--- src/rtl/tic_tac_toe_game.sv ---
// -----------------------------------------------------------------------------
// tic_tac_toe_game
//
// Two-party tic-tac-toe referee on a 3x3 board. The player and the computer
// take turns placing marks; illegal or out-of-turn requests are dropped. Once
// a win or a draw is on the board the game freezes until reset.
//
// Ports
//   clock         rising-edge clock for all state
//   reset         synchronous, active-high; clears board and returns to
//                 PLAYER_TURN
//   play          player move request (level)
//   pc            computer move request (level)
//   com_position  computer target cell, 0..8 (row-major)
//   player_pos    player target cell, 0..8 (row-major)
//   p1..p9        registered cell contents: 00 empty, 01 player, 10 computer
//   winner        combinational result: 00 none, 01 player, 10 computer,
//                 11 draw
//
// State          | meaning
// ---------------+------------------------------------------------------------
// PLAYER_TURN    | waiting for a legal player move
// COMPUTER_TURN  | waiting for a legal computer move
// GAME_DONE      | result on the board; everything frozen until reset
// -----------------------------------------------------------------------------
module tic_tac_toe_game (
    input  logic       clock,
    input  logic       reset,
    input  logic       play,
    input  logic       pc,
    input  logic [3:0] com_position,
    input  logic [3:0] player_pos,
    output logic [1:0] p1,
    output logic [1:0] p2,
    output logic [1:0] p3,
    output logic [1:0] p4,
    output logic [1:0] p5,
    output logic [1:0] p6,
    output logic [1:0] p7,
    output logic [1:0] p8,
    output logic [1:0] p9,
    output logic [1:0] winner
);

    typedef enum logic [1:0] {
        PLAYER_TURN   = 2'b00,
        COMPUTER_TURN = 2'b01,
        GAME_DONE     = 2'b10
    } state_t;

    localparam logic [1:0] CELL_EMPTY  = 2'b00;
    localparam logic [1:0] CELL_PLAYER = 2'b01;
    localparam logic [1:0] CELL_COMP   = 2'b10;

    state_t          state;
    state_t          state_next;
    logic [8:0][1:0] board;
    logic            wr_en;
    logic [3:0]      wr_idx;
    logic [1:0]      wr_val;
    logic            player_ok;
    logic            com_ok;
    logic            player_line;
    logic            com_line;
    logic            board_full;

    // Range check first so an out-of-range index never reads the board.
    function automatic logic cell_free(input logic [8:0][1:0] b,
                                       input logic [3:0]      idx);
        if (idx > 4'd8) begin
            return 1'b0;
        end
        return b[idx] == CELL_EMPTY;
    endfunction

    function automatic logic has_line(input logic [8:0][1:0] b,
                                      input logic [1:0]      mark);
        logic hit;
        hit = 1'b0;
        hit |= (b[0] == mark) && (b[1] == mark) && (b[2] == mark);
        hit |= (b[3] == mark) && (b[4] == mark) && (b[5] == mark);
        hit |= (b[6] == mark) && (b[7] == mark) && (b[8] == mark);
        hit |= (b[0] == mark) && (b[3] == mark) && (b[6] == mark);
        hit |= (b[1] == mark) && (b[4] == mark) && (b[7] == mark);
        hit |= (b[2] == mark) && (b[5] == mark) && (b[8] == mark);
        hit |= (b[0] == mark) && (b[4] == mark) && (b[8] == mark);
        hit |= (b[2] == mark) && (b[4] == mark) && (b[6] == mark);
        return hit;
    endfunction

    assign player_ok = cell_free(board, player_pos);
    assign com_ok    = cell_free(board, com_position);

    // Result decode straight off the board register; a win outranks a full
    // board, and a player line outranks a computer line.
    always_comb begin
        player_line = has_line(board, CELL_PLAYER);
        com_line    = has_line(board, CELL_COMP);
        board_full  = 1'b1;
        for (int i = 0; i < 9; i++) begin
            if (board[i] == CELL_EMPTY) begin
                board_full = 1'b0;
            end
        end
        if (player_line) begin
            winner = 2'b01;
        end else if (com_line) begin
            winner = 2'b10;
        end else if (board_full) begin
            winner = 2'b11;
        end else begin
            winner = 2'b00;
        end
    end

    // A decided board diverts to GAME_DONE before any further move is taken,
    // so the turn that follows a winning move can never write a cell.
    always_comb begin
        state_next = state;
        wr_en      = 1'b0;
        wr_idx     = 4'd0;
        wr_val     = CELL_EMPTY;
        case (state)
            PLAYER_TURN: begin
                if (winner != 2'b00) begin
                    state_next = GAME_DONE;
                end else if (play && player_ok) begin
                    wr_en      = 1'b1;
                    wr_idx     = player_pos;
                    wr_val     = CELL_PLAYER;
                    state_next = COMPUTER_TURN;
                end
            end
            COMPUTER_TURN: begin
                if (winner != 2'b00) begin
                    state_next = GAME_DONE;
                end else if (pc && com_ok) begin
                    wr_en      = 1'b1;
                    wr_idx     = com_position;
                    wr_val     = CELL_COMP;
                    state_next = PLAYER_TURN;
                end
            end
            GAME_DONE: begin
                state_next = GAME_DONE;
            end
            default: begin
                state_next = PLAYER_TURN;
            end
        endcase
    end

    always_ff @(posedge clock) begin
        if (reset) begin
            state <= PLAYER_TURN;
        end else begin
            state <= state_next;
        end
    end

    always_ff @(posedge clock) begin
        if (reset) begin
            board <= '0;
        end else if (wr_en) begin
            board[wr_idx] <= wr_val;
        end
    end

    assign p1 = board[0];
    assign p2 = board[1];
    assign p3 = board[2];
    assign p4 = board[3];
    assign p5 = board[4];
    assign p6 = board[5];
    assign p7 = board[6];
    assign p8 = board[7];
    assign p9 = board[8];

endmodule

--- config.mk ---
export PLATFORM = ihp-sg13g2
export DESIGN_NAME = tic_tac_toe_game
export DESIGN_NICKNAME = d
export VERILOG_FILES = /design/src/rtl/tic_tac_toe_game.sv
export SDC_FILE = /design/constraint.sdc
export NUM_CORES = 1
export LEC_CHECK = 0
export ABC_AREA = 1
export BUFFER_PORTS_ARGS = -buffer_cell sg13g2_buf_2
export CELL_PAD_IN_SITES_DETAIL_PLACEMENT = 2
export CELL_PAD_IN_SITES_GLOBAL_PLACEMENT = 2
export CORE_MARGIN = 22
export CORE_UTILIZATION = 33
export DETAILED_ROUTE_END_ITERATION = 7
export GPL_TIMING_DRIVEN = 0
export PLACE_DENSITY_LB_ADDON = 0.1
export SLEW_MARGIN = 20
export SYNTH_ARGS = -nofsm -noshare
export SYNTH_HDL_FRONTEND = slang
export SYNTH_SLANG_ARGS = --single-unit
--- constraint.sdc ---
create_clock -name clock -period 1.49 [get_ports clock]
set_input_delay 0 -clock clock [delete_from_list [all_inputs] [get_ports clock]]
set_output_delay 0 -clock clock [all_outputs]
set_load 0.02 [all_outputs]
# Word-level counts from Yosys, hierarchy flattened
# Index checks and enable logic that the tools add are counted.
# word_totals
regBits	20
inputBits	12
# classes
order_cmp	6
n_eq_ne	22
muxes	45
n_bitwise	14
reduce_logical	49
# ops
operator	n
1-bit logical AND	35
2-bit zero test	12
2-bit two-way mux	12
1-bit two-way mux	21
2-bit by 1-bit == test with 1-bit output, second input constant	10
2-bit == test, second input constant	10
18-bit bitwise mux	1
2-bit binary-select mux with 4-bit select	2
4-bit two-way mux	4
4-bit by 5-bit less-than comparator with 1-bit output, second input constant	3
1-bit bitwise OR	14
2-bit demux with 4-bit select	1
4-bit > comparator, second input constant	2
4-bit one-hot mux with 2 select lines	1
3-bit inequality test, second input constant	2
2-bit one-hot mux with 3 select lines	1
4-bit by 1-bit >= comparator with 1-bit output, second input constant	1
2-bit one-hot mux with 2 select lines	1
1-bit one-hot mux with 2 select lines	1
2-bit AND reduction	1
2-bit nonzero test	1

# Logic depth before layout (Yosys ltp)
# Gate-level depths: netlist (run 1).
# depth
depth_word	21
depth_mapped	15
depth_no_buf	15

# Worst setup path after synthesis (run 1)
# Ideal clock, no wire load.
# synth_timing
kind	reg2reg
start	register board (netlist bit p5[0])
end	register board (netlist bit p8[1])
setup_ps	125
t_arrival_ps	1315
setup_slack_ps	50
path_stages_with_launch	15
path_buffers	0
cell_sequence	dfrbpq_1 -> nor2_2 -> nand2_1 -> nand2_2 -> nand2_2 -> nand2_2 -> nor3_2 -> nand3_1 -> nor2_2 -> nand2_2 -> nand2_2 -> nand2_2 -> nor2b_2 -> nand2_1 -> a21oi_2
# synth_between
elab_chain_cells	20
word_cells_on_any_way	71
# synth_lines
element	line	source
from (decl)	57	logic [8:0][1:0] board;
from (signal, indexed assignment)	165	board[wr_idx] <= wr_val;
2-bit == test	n/a	
1-bit logical AND (2 in series)	81	hit |= (b[3] == mark) && (b[4] == mark) && (b[5] == mark);
1-bit bitwise OR	81	
1-bit bitwise OR	82	hit |= (b[6] == mark) && (b[7] == mark) && (b[8] == mark);
1-bit bitwise OR	83	hit |= (b[0] == mark) && (b[3] == mark) && (b[6] == mark);
1-bit bitwise OR	84	hit |= (b[1] == mark) && (b[4] == mark) && (b[7] == mark);
1-bit bitwise OR	85	hit |= (b[2] == mark) && (b[5] == mark) && (b[8] == mark);
1-bit bitwise OR	86	hit |= (b[0] == mark) && (b[4] == mark) && (b[8] == mark);
[3 not listed]	n/a	
2-bit nonzero test	125, 135	
4-bit two-way mux, on equally long branches	135, 125	
4-bit one-hot mux with 2 select lines	123	case (state)
4-bit by 5-bit less-than comparator with 1-bit output (not written as such) or 4-bit by 1-bit >= comparator with 1-bit output (tied branches)	165	
1-bit logical AND (not written as such)	165	
2-bit two-way mux (not written as such)	165	
2-bit demux with 4-bit select	165	
18-bit bitwise mux	165	
# Parallel ways exist; a longest one is shown, timed or not. The select of a mux whose other input is x is not followed.
# A chain may end at the register's enable or synchronous reset.

# Final worst setup path (run 1)
# layout_timing
start	register board (netlist bit p5[1])
end	register board (netlist bit p8[1])
# Same word-level chain as after synthesis.

==> results.rst, run 1 <==
.. list-table::
   :header-rows: 1

   * - Metric
     - Value
   * - Number of routed nets with antenna violations
     - 0
   * - Highest achievable clock rate
     - between 0.6 and 0.7 GHz
   * - Netlist area before placement
     - approximately 0.0028 sq mm
   * - CP most frequent cell
     - sg13g2_nand2_2
   * - Max cap viols
     - 0
   * - Largest fanout on the critical path
     - 8
   * - Maximum number of pins on one net before global-route repair
     - 9
   * - Most used flip-flop cell after synthesis
     - sg13g2_dfrbpq_1
   * - Clock period minus worst slack
     - about 1600 ps
   * - Critical-path cell list
     - inv_4 -> nor2_2 -> nand2_1 -> nand2_2 -> nand2_2 -> nand2_2 -> nor2_2 -> nand2_2 -> nor2_2 -> buf_8 -> nand4_1 -> buf_2 -> nand2_2 -> nand2_2 -> nor2b_2 -> nand2_2 -> a21oi_2
   * - H-tree lvl count
     - 2
   * - GRT Overall Usage
     - 6.33%
   * - First-pass GRT wire length
     - around 13 mm
   * - Share of the clock period used by the worst path
     - 110%
   * - Area fraction of the dominant cell type after synthesis
     - between 30% and 40%
   * - Maximum root-to-sink buffer count
     - 2
   * - Clock root buffer
     - sg13g2_buf_4
   * - Placed Instance Area
     - 0.00326 sq mm
   * - Core region area
     - around 0.0084 sq mm
   * - Setup_tns
     - -1370 ps
   * - Warnings from Yosys
     - 1
   * - Relative area change from synthesis to final layout
     - 35.6%
   * - Synth cell count leaders
     - sg13g2_nand2_1 (53), sg13g2_nor2_1 (33), sg13g2_nand3_1 (24), sg13g2_a21oi_1 (21), sg13g2_dfrbpq_1 (20)
   * - Vias in the first global route
     - roughly 1,900
   * - Die height
     - between 100 and 150 microns
   * - Violations in the final reports
     - setup timing
   * - Detailed Routing Iterations Pass 1
     - 4
   * - Count of pins on the block boundary
     - 32
   * - Number of buffers created by CTS
     - 5
   * - Initial antenna violation count
     - 0
   * - Count of placed standard cells in the final layout, fillers left out
     - around 320
   * - Die area
     - 0.0186 sq mm
   * - Via density per instance
     - around 5.5
   * - Count of port buffers added during placement
     - 30
   * - Largest incremental delay on the critical path
     - 220 ps
   * - Setup crit start kind
     - flip-flop
   * - Critical path buffers and inverters
     - 3
   * - Number of max-fanout violations in the final report
     - 0
   * - Data arrival time at the worst-slack endpoint
     - 1700 ps
   * - Crit path required time
     - around 1600 ps
   * - Fraction of layout instances using a drive strength above 1
     - around 46%
   * - Total power of the final layout
     - 1.19 mW
   * - Mapped Avg Cell Area
     - between 10 and 15 sq um
   * - Hold wc startpoint
     - com_position[3]
   * - Diode insertion count for antenna repair
     - 0
   * - Critical path origin
     - p5[1]
   * - Slowest cell on crit path
     - sg13g2_dfrbpq_2
   * - Clock Skew
     - around 11 ps
   * - Cell family with the largest share of critical-path delay
     - simple AND/OR/NAND/NOR gates
   * - Static leakage
     - slightly below 300 nW
   * - Most area-hungry cell type in the Yosys netlist
     - sg13g2_dfrbpq_1
   * - Worst setup margin
     - -142 ps
   * - Routed wirelength normalized by instance count
     - 26.9 microns
   * - Sequential fraction of the synthesis area
     - 34.8%
   * - CTS sink count
     - 20
   * - Type of the setup path with the least slack
     - flip-flop to flip-flop
   * - Row cnt
     - 24
   * - Switch share
     - between 20 and 25%
   * - Max-Slew Margin vs Limit
     - 90.8%
   * - Part of the total power dissipated in sequential elements
     - a little over three fifths
   * - Final hold slack
     - a little under 6 ps
   * - CTS tree
     - built
   * - Effective utilization at floorplan
     - approximately a third
   * - Via total after detailed routing
     - around 1,800
   * - CP Capture Type
     - flip-flop
   * - Most frequent cell after synthesis
     - sg13g2_nand2_1
   * - Post-route DRC violation count
     - 0
   * - Placed Cells
     - between 200 and 300
   * - Ratio of total power to cell area
     - just over 300 mW/mm^2
   * - Tapcell Cnt
     - 0
   * - Layout Utilization
     - a little under half
   * - Max-slew violation count
     - 0
   * - Startpoint of the worst register-to-register path
     - p5[1]
   * - Synthesized instance count
     - 237
   * - Detailed placement HPWL
     - slightly below 7 mm
   * - DRT iter0 DRCs
     - 41
   * - HP Class
     - input port to flip-flop
   * - Pre-CTS setup slack
     - -326 ps
   * - Routability congestion estimate from global placement
     - roughly 0.48
   * - Die Wd
     - approximately 140 microns
   * - Unique cell type count in the Yosys netlist
     - 24
   * - Count of nets after finishing
     - around 340
   * - Setup repair after global routing missed its margin
     - true
   * - Maximum vdd ir drop
     - roughly 2300 uV
   * - Top cells by area in the synthesized netlist
     - sg13g2_dfrbpq_1 (35%), sg13g2_nand2_1 (14%), sg13g2_nor2_1 (8.5%)
   * - Summed area of non-filler cells in the final layout
     - between 0.003 and 0.004 sq mm
   * - Remaining Overflow, GRT
     - 0
   * - Worst-path clk slew
     - about 50 ps
   * - Internal portion of total power
     - 0.929 mW
   * - Combinational cell fraction of total power
     - 14.4%
   * - Hold Violations, Final
     - 0
   * - Part of the total power dissipated in the clock network
     - roughly 22%
   * - Clock latency of the later-clocked register in the worst-skew pair
     - about 200 ps
   * - Transition time of the tightest slew-check pin
     - around 230 ps
   * - Final setup violating endpoints
     - 16
   * - Total of flip-flops plus latches after synthesis
     - 20
   * - Reported net switching power
     - approximately 0.26 mW
   * - Run status
     - complete, but fails checks
   * - Final wirelength
     - roughly 8.7 mm
## power by group through the flow
stage | combinational (mW) | sequential [mW] | clock [mW]
6_report | 0.171 | 0.751 | 0.265
5_1_grt | 0.186 | 0.751 | 0.293
4_1_cts | 0.158 | 0.750 | 0.273
3_5_place_dp | 0.133 | 0.756 | 0
3_3_place_gp | 0.128 | 0.756 | 0
2_1_floorplan | 0.0748 | 0.759 | 0
## final timing paths
kind,slack (ps),to,cells past startpoint
max reg2reg,-140,p8[1],17
max,-140,p8[1],17
min reg2reg,330,p9[1],2
min,6,p9[1],3
## layout make-up
cell class | instances | area (sq um)
fill | 606 | 4540
multi-input combinational | 184 | 1790
sequential | 20 | 1010
timing repair buffer | 61 | 593
inverter | 30 | 207
tie | 20 | 145
clock buffer | 5 | 72.6
buffer | 2 | 14.5
## metal layers
| metal | up-vias | track usage (%) | routed length [microns] |
|---|---|---|---|
| Metal5 | - | 0 | 3 |
| Metal4 | 2 | 0 | 73 |
| Metal3 | 16 | 10.3 | 3660 |
| Metal2 | 814 | 15.7 | 4920 |
| Metal1 | 927 | - | - |
## worst register-to-register path, stage delays in order, from the launching register on
cell and delay (ps):
sg13g2_dfrbpq_2 220, sg13g2_inv_4 40, sg13g2_nor2_2 50, sg13g2_nand2_1 60, sg13g2_nand2_2 60, sg13g2_nand2_2 40
sg13g2_nand2_2 60, sg13g2_nor2_2 70, sg13g2_nand2_2 70, sg13g2_nor2_2 80, sg13g2_buf_8 100, sg13g2_nand4_1 180
sg13g2_buf_2 140, sg13g2_nand2_2 60, sg13g2_nand2_2 60, sg13g2_nor2b_2 100, sg13g2_nand2_2 70, sg13g2_a21oi_2 60
## cell families after synthesis
kind of cell           Yosys count  synth area share [%]
DFF                             20                  34.8
other                            1                 0.257
AOI/OAI and AO/OA               28                  9.78
and+or+nand+nor                156                  47.9
buffers and inverters           32                  7.34
## flip-flops by register name, summed over array words and instances, names as in the netlist
register / cells
p1: 2
p2: 2
p3: 2
p4: 2
p5: 2
p6: 2
p7: 2
p8: 2
p9: 2
state: 2
## layout by cell type, fill, tap and decap left out
cell type / netlist / layout
sg13g2_nand2_1: 53 / 36
sg13g2_buf_2: 0 / 34
sg13g2_nand2_2: 14 / 31
sg13g2_nor2_2: 11 / 28
sg13g2_nand3_1: 24 / 24
sg13g2_buf_1: 2 / 22
sg13g2_a21oi_1: 21 / 21
sg13g2_tiehi: 1 / 20
sg13g2_nor2_1: 33 / 16
sg13g2_inv_1: 18 / 14
sg13g2_dfrbpq_2: 0 / 14
sg13g2_inv_2: 10 / 12
sg13g2_buf_4: 0 / 7
sg13g2_nor3_2: 2 / 6
sg13g2_nand4_1: 6 / 6
sg13g2_dfrbpq_1: 20 / 6
sg13g2_inv_4: 2 / 4
sg13g2_nor2b_2: 2 / 4
sg13g2_buf_8: 0 / 4
sg13g2_a22oi_1: 3 / 3
sg13g2_nand3b_1: 2 / 2
sg13g2_a21oi_2: 2 / 2
sg13g2_nor2b_1: 3 / 1
sg13g2_nand2b_1: 1 / 1
sg13g2_o21ai_1: 1 / 1
sg13g2_nand2b_2: 1 / 1
sg13g2_a221oi_1: 1 / 1
sg13g2_dlygate4sd3_1: 0 / 1
## repair_timing
action | in CTS | in global routing
hold buffers | 1 | 0
pin swaps | 21 | 27
gates cloned | 0 | 0
setup buffers | 17 | 9
endpoints found under the setup margin | 17 | 18
hold endpoints to repair | 2 | 0
gates resized for setup | 53 | 17
(Power assumes the default switching activity.)
==> run 2, diff against run 1 <==
- CORE_MARGIN: 22 -> 20
- CORE_UTILIZATION: 33 -> 36
- clock period: 1.49 -> 1.97 ns (I/O delays scaled with it)
==> results.rst, run 2 (synthesis gave the netlist of run 1 again) <==
.. list-table::
   :header-rows: 1

   * - Metric
     - Value
   * - CP Capture Type
     - flip-flop
   * - Clock latency of the later-clocked register in the worst-skew pair
     - between 150 and 200 ps
   * - Final setup violating endpoints
     - 0
   * - Hold wc startpoint
     - com_position[3]
   * - Routability congestion estimate from global placement
     - a little under 0.5
   * - Hold Violations, Final
     - 0
   * - Fraction of layout instances using a drive strength above 1
     - between 20% and 30%
   * - CTS tree
     - built
   * - Combinational cell fraction of total power
     - between 10% and 20%
   * - Vias in the first global route
     - roughly 1,800
   * - Count of pins on the block boundary
     - 32
   * - Die area
     - ~0.017 sq mm
   * - Cell depth of the worst min-delay path
     - 3
   * - Crit path required time
     - slightly above 2000 ps
   * - Ratio of total power to cell area
     - 254 mW/mm^2
   * - Most frequent cells in the layout
     - sg13g2_nand2_1 (53), sg13g2_nor2_1 (31), sg13g2_buf_2 (30)
   * - Row cnt
     - 22
   * - Relative area change from synthesis to final layout
     - 19.0%
   * - Worst setup margin
     - roughly 140 ps
   * - Internal portion of total power
     - ~0.68 mW
   * - Setup_tns
     - 0 ps
   * - Type of the setup path with the least slack
     - flip-flop to flip-flop
   * - H-tree lvl count
     - 2
   * - Setup repair after global routing missed its margin
     - false
   * - Maximum number of pins on one net before global-route repair
     - 9
   * - Post-route DRC violation count
     - 0
   * - Setup crit start kind
     - flip-flop
   * - First-pass GRT wire length
     - approximately 12 mm
   * - Hold Crit Endpoint
     - p9[1]
   * - Number of buffers created by CTS
     - 5
   * - Final hold slack
     - about 20 ps
   * - Die Wd
     - between 100 and 150 microns
   * - CP most frequent cell
     - sg13g2_nand2_2
   * - Die height
     - roughly 130 microns
   * - Transition time of the tightest slew-check pin
     - ~220 ps
   * - Count of placed standard cells in the final layout, fillers left out
     - just under 300
   * - Clock period minus worst slack
     - roughly 1800 ps
   * - Total power of the final layout
     - ~0.85 mW
   * - Largest incremental delay on the critical path
     - 270 ps
   * - End of the worst register-to-register path
     - p8[1]
   * - Via density per instance
     - about 5.5
   * - Detailed placement HPWL
     - 6.60 mm
   * - HP Class
     - input port to flip-flop
   * - Max-Slew Margin vs Limit
     - 91.2%
   * - Critical path origin
     - p5[0]
   * - Placed Cells
     - between 200 and 300
   * - Share of the clock period used by the worst path
     - a little over 90%
   * - CTS sink count
     - 20
   * - Leading cell type in the layout, fill and taps excluded
     - sg13g2_nand2_1
   * - Max-slew violation count
     - 0
   * - Count of nets after finishing
     - 310
   * - Part of the total power dissipated in sequential elements
     - roughly 66%
   * - Maximum vdd ir drop
     - 3360 uV
   * - Worst-path clk slew
     - roughly 50 ps
   * - Number of max-fanout violations in the final report
     - 0
   * - Clock Skew
     - 5.93 ps
   * - Detailed Routing Iterations Pass 1
     - 4
   * - Via total after detailed routing
     - approximately 1,600
   * - Number of routed nets with antenna violations
     - 0
   * - Maximum root-to-sink buffer count
     - 2
   * - Cell family with the largest share of critical-path delay
     - simple AND/OR/NAND/NOR gates
   * - Critical-path cell list
     - nor2_2 -> nand2_1 -> nand2_1 -> nand2_2 -> nand2_2 -> nor3_2 -> nand3_1 -> nor2_2 -> buf_1 -> nand2_2 -> nand2_2 -> nand2_2 -> nor2b_2 -> nand2_1 -> a21oi_2
   * - Clock root buffer
     - sg13g2_buf_4
   * - Max cap viols
     - 0
   * - Tapcell Cnt
     - 0
   * - Initial antenna violation count
     - 0
   * - Part of the total power dissipated in the clock network
     - 21.8%
   * - Slowest cell on crit path
     - sg13g2_dfrbpq_1
   * - GRT Overall Usage
     - 6.65%
   * - Run status
     - complete, no violations
   * - Core region area
     - 0.00734 sq mm
   * - Remaining Overflow, GRT
     - 0
   * - Diode insertion count for antenna repair
     - 0
   * - Total setup buffers inserted after CTS
     - 0
   * - Count of port buffers added during placement
     - 30
   * - Routed wirelength normalized by instance count
     - ~26 microns
   * - Highest achievable clock rate
     - around 0.55 GHz
   * - Effective utilization at floorplan
     - a little under two fifths
   * - Switch share
     - between 10% and 20%
   * - Data arrival time at the worst-slack endpoint
     - about 1900 ps
   * - DRT iter0 DRCs
     - between 50 and 60
   * - Final wirelength
     - between 7 and 8 mm
   * - Critical path buffers and inverters
     - 1
   * - Minimum setup slack among reg-to-reg paths
     - approximately 140 ps
   * - Worst Reg-to-Reg Cells
     - 15
   * - Pre-CTS setup slack
     - approximately 200 ps
   * - Reported net switching power
     - around 0.17 mW
   * - Startpoint of the worst register-to-register path
     - p5[0]
   * - Static leakage
     - roughly 250 nW
   * - Largest fanout on the critical path
     - 8
-- run 2: worst reg2reg max path, stage by stage (launching register included) --
cell and delay (ps):
sg13g2_dfrbpq_1 270, sg13g2_nor2_2 110, sg13g2_nand2_1 60, sg13g2_nand2_1 70, sg13g2_nand2_2 40, sg13g2_nand2_2 60, sg13g2_nor3_2 140, sg13g2_nand3_1 200
sg13g2_nor2_2 120, sg13g2_buf_1 220, sg13g2_nand2_2 80, sg13g2_nand2_2 60, sg13g2_nand2_2 60, sg13g2_nor2b_2 70, sg13g2_nand2_1 80, sg13g2_a21oi_2 70
-- run 2: what timing repair did --
action / CTS / global route
hold endpoints to repair: 2 / 0
hold buffers: 1 / 0
setup endpoints to repair: 0 / 1
gates resized for setup: 0 / 2
-- run 2: worst max-delay path by stage --
stage                     cells after the start    end  slack [ps]
after detailed placement                     16  p8[1]         200
after global routing                         15  p8[1]          30
after floorplan                              14  p8[1]         530
final                                        15  p8[1]         140
after global placement                       13  p4[0]         230
after CTS                                    15  p8[1]         170
-- run 2: layer usage --
metal / vias to the layer above / track usage, % / wire length, microns
Metal5: - / 0 / 0
Metal4: 0 / 0 / 85
Metal3: 11 / 10.7 / 3380
Metal2: 739 / 16.5 / 4250
Metal1: 884 / - / -
-- run 2: metrics by stage --
step                      util (%)  cell area (sq um)
after floorplan                  -               2960
after global placement        44.0               3230
after detailed placement      44.4               3260
after CTS                     45.6               3350
after global routing          45.7               3350
final                         45.7               3350
-- run 2: layout make-up --
type                    count  area [sq um]
multi-input cells         184          1630
flip-flops and latches     20           980
repair buffers             35           318
plain buffers               2          14.5
inverters                  30           192
tie cells                  20           145
fillers                   558          3990
clock buffers               5          72.6
-- run 2: power groups by stage --
stage / combinational [mW] / clock, mW / sequential, mW
after global placement: 0.0951 / 0 / 0.572
after detailed placement: 0.100 / 0 / 0.572
after CTS: 0.102 / 0.190 / 0.565
after floorplan: 0.0566 / 0 / 0.574
final: 0.102 / 0.186 / 0.565
after global routing: 0.113 / 0.207 / 0.565
==> run 3, diff against run 2 <==
- CORE_ASPECT_RATIO: not set -> 1.25
==> results.rst, run 3 (synthesis gave the netlist of run 1 again) <==
.. list-table::
   :header-rows: 1

   * - Metric
     - Value
   * - Detail Route Metal3 WL
     - between 3 and 4 mm
   * - Wl on Metal2
     - around 4.7 mm
   * - Total setup buffers inserted after CTS
     - 0
   * - Worst-path clk slew
     - about 40 ps
   * - Largest incremental delay on the critical path
     - 210 ps
   * - Count of nets after finishing
     - 310
   * - CP Capture Type
     - flip-flop
   * - Part of the total power dissipated in sequential elements
     - 66.1%
   * - Max-Slew Margin vs Limit
     - between 90 and 100%
   * - Routability congestion estimate from global placement
     - around 0.48
   * - Transition time of the tightest slew-check pin
     - roughly 230 ps
   * - CTS sink count
     - 20
   * - Crit path required time
     - between 2000 and 2500 ps
   * - Diode insertion count for antenna repair
     - 0
   * - Type of the setup path with the least slack
     - flip-flop to flip-flop
   * - Reported net switching power
     - 0.171 mW
   * - Placed Cells
     - 290
   * - Largest fanout on the critical path
     - 8
   * - Relative area change from synthesis to final layout
     - 18.8%
   * - Clock root buffer
     - sg13g2_buf_4
   * - Setup crit start kind
     - flip-flop
   * - Effective utilization at floorplan
     - between 30% and 40%
   * - Switch share
     - roughly a fifth
   * - Number of routed nets with antenna violations
     - 0
   * - Clock latency of the later-clocked register in the worst-skew pair
     - ~190 ps
   * - GRT Overall Usage
     - under 10%
   * - Final wirelength
     - between 7 and 8 mm
   * - Maximum vdd ir drop
     - about 1600 uV
   * - Internal portion of total power
     - slightly below 0.7 mW
   * - Most frequent cells in the layout
     - sg13g2_nand2_1 (53), sg13g2_nor2_1 (33), sg13g2_buf_2 (31)
   * - Maximum root-to-sink buffer count
     - 2
   * - Count of pins on the block boundary
     - 32
   * - H-tree lvl count
     - 2
   * - Setup_tns
     - 0 ps
   * - Tapcell Cnt
     - 0
   * - Cell family with the largest share of critical-path delay
     - simple AND/OR/NAND/NOR gates
   * - Highest metal layer used by the detailed router
     - Metal4
   * - CTS tree
     - built
   * - Hold Violations, Final
     - 0
   * - Share of the clock period used by the worst path
     - approximately nine tenths
   * - Detailed placement HPWL
     - 6.75 mm
   * - Die Wd
     - 119 microns
   * - Critical path buffers and inverters
     - 2
   * - Clock Skew
     - 7.06 ps
   * - Metal4 WL post-DR
     - approximately 110 microns
   * - Core region area
     - 0.00744 sq mm
   * - Run status
     - complete, no violations
   * - Remaining Overflow, GRT
     - 0
   * - DRT iter0 DRCs
     - 83
   * - Part of the total power dissipated in the clock network
     - 21.9%
   * - Setup repair after global routing missed its margin
     - false
   * - Number of inserted filler cells in the final layout
     - 556
   * - Count of port buffers added during placement
     - 30
   * - Clock period minus worst slack
     - between 1500 and 2000 ps
   * - Detailed Routing Iterations Pass 1
     - 4
   * - Die height
     - roughly 140 microns
   * - Die area
     - approximately 0.017 sq mm
   * - Critical-path cell list
     - nor2_1 -> nand2_1 -> nand3_1 -> nand3_1 -> nand2_1 -> nor2b_1 -> inv_1 -> nor2_2 -> buf_2 -> nand2_2 -> nand2_2 -> nand2_2 -> nor2b_2 -> nand2_1 -> a21oi_2
   * - HP Class
     - input port to flip-flop
   * - Static leakage
     - 257 nW
   * - Count of placed standard cells in the final layout, fillers left out
     - between 200 and 300
   * - Via density per instance
     - 5.53
   * - Ratio of total power to cell area
     - around 260 mW/mm^2
   * - Vias in the first global route
     - approximately 1,800
   * - Post-route DRC violation count
     - 0
   * - Leading cell type in the layout, fill and taps excluded
     - sg13g2_nand2_1
   * - Minimum setup slack among reg-to-reg paths
     - between 150 and 200 ps
   * - Number of buffers created by CTS
     - 5
   * - Final setup violating endpoints
     - 0
   * - Routed wirelength normalized by instance count
     - approximately 27 microns
   * - Via total after detailed routing
     - 1,636
   * - Data arrival time at the worst-slack endpoint
     - ~1900 ps
   * - Combinational cell fraction of total power
     - 12.0%
   * - Maximum number of pins on one net before global-route repair
     - 9
   * - Slowest cell on crit path
     - sg13g2_dfrbpq_1
   * - First-pass GRT wire length
     - about 12 mm
   * - Max-slew violation count
     - 0
   * - Max cap viols
     - 0
   * - Row cnt
     - 25
   * - Highest achievable clock rate
     - between 0.5 and 0.6 GHz
   * - Number of max-fanout violations in the final report
     - 0
   * - Initial antenna violation count
     - 0
   * - Fraction of layout instances using a drive strength above 1
     - a little over a quarter
run 3: final cells by class:
| class | count | area [sq um] | area share [%] |
|---|---|---|---|
| Timing Repair Buffer | 35 | 319 | 9.53 |
| Clock buffer | 5 | 72.6 | 2.17 |
| Tie cell | 20 | 145 | 4.33 |
| Multi-Input combinational cell | 184 | 1630 | 48.5 |
| Inverter | 30 | 192 | 5.74 |
| Sequential cell | 20 | 980 | 29.3 |
| Buffer | 2 | 14.5 | 0.433 |
run 3: timing repair:
action                                  CTS  global route
gates resized for setup                   0             1
endpoints found under the setup margin    0             4
hold buffers                              1             0
endpoints found under the hold margin     1             0
run 3: path summary, 6_finish.rpt:
check	from	to	cells after the start
max reg2reg	p7[1]	p8[1]	15
min reg2reg	p9[1]	p9[1]	2
max	p7[1]	p8[1]	15
min	reset	p8[0]	2
run 3: worst register-to-register path: cells and delay by family (launching register included):
| kind | cells | stage delay [ps] |
|---|---|---|
| buf+inv | 2 | 300 |
| compound gates | 1 | 70 |
| simple gates | 12 | 1090 |
| flops | 1 | 210 |
run 3: through the flow:
stage	util [%]	setup slack [ps]	hold WS, ps	power, mW	area, sq um
final	45.0	167	15.1	0.854	3350
after global routing	45.0	32.0	16.1	0.886	3350
after CTS	45.0	91.9	15.1	0.859	3350
after detailed placement	43.8	115	190	0.672	3260
after global placement	43.4	229	218	0.667	3230
after floorplan	-	530	123	0.630	2960
run 3: routing by layer:
| layer | vias up | track usage [%] |
|---|---|---|
| Metal1 | 883 | - |
| Metal2 | 741 | 18.6 |
| Metal3 | 12 | 9.44 |
| Metal4 | 0 | 0 |
| Metal5 | - | 0 |
run 3: power by group through the flow:
stage,clock (mW),combinational (mW),sequential (mW)
global route,0.207,0.114,0.565
finish,0.187,0.102,0.565
global placement,0,0.0955,0.571
floorplan,0,0.0566,0.574
CTS,0.192,0.102,0.565
detailed placement,0,0.100,0.572
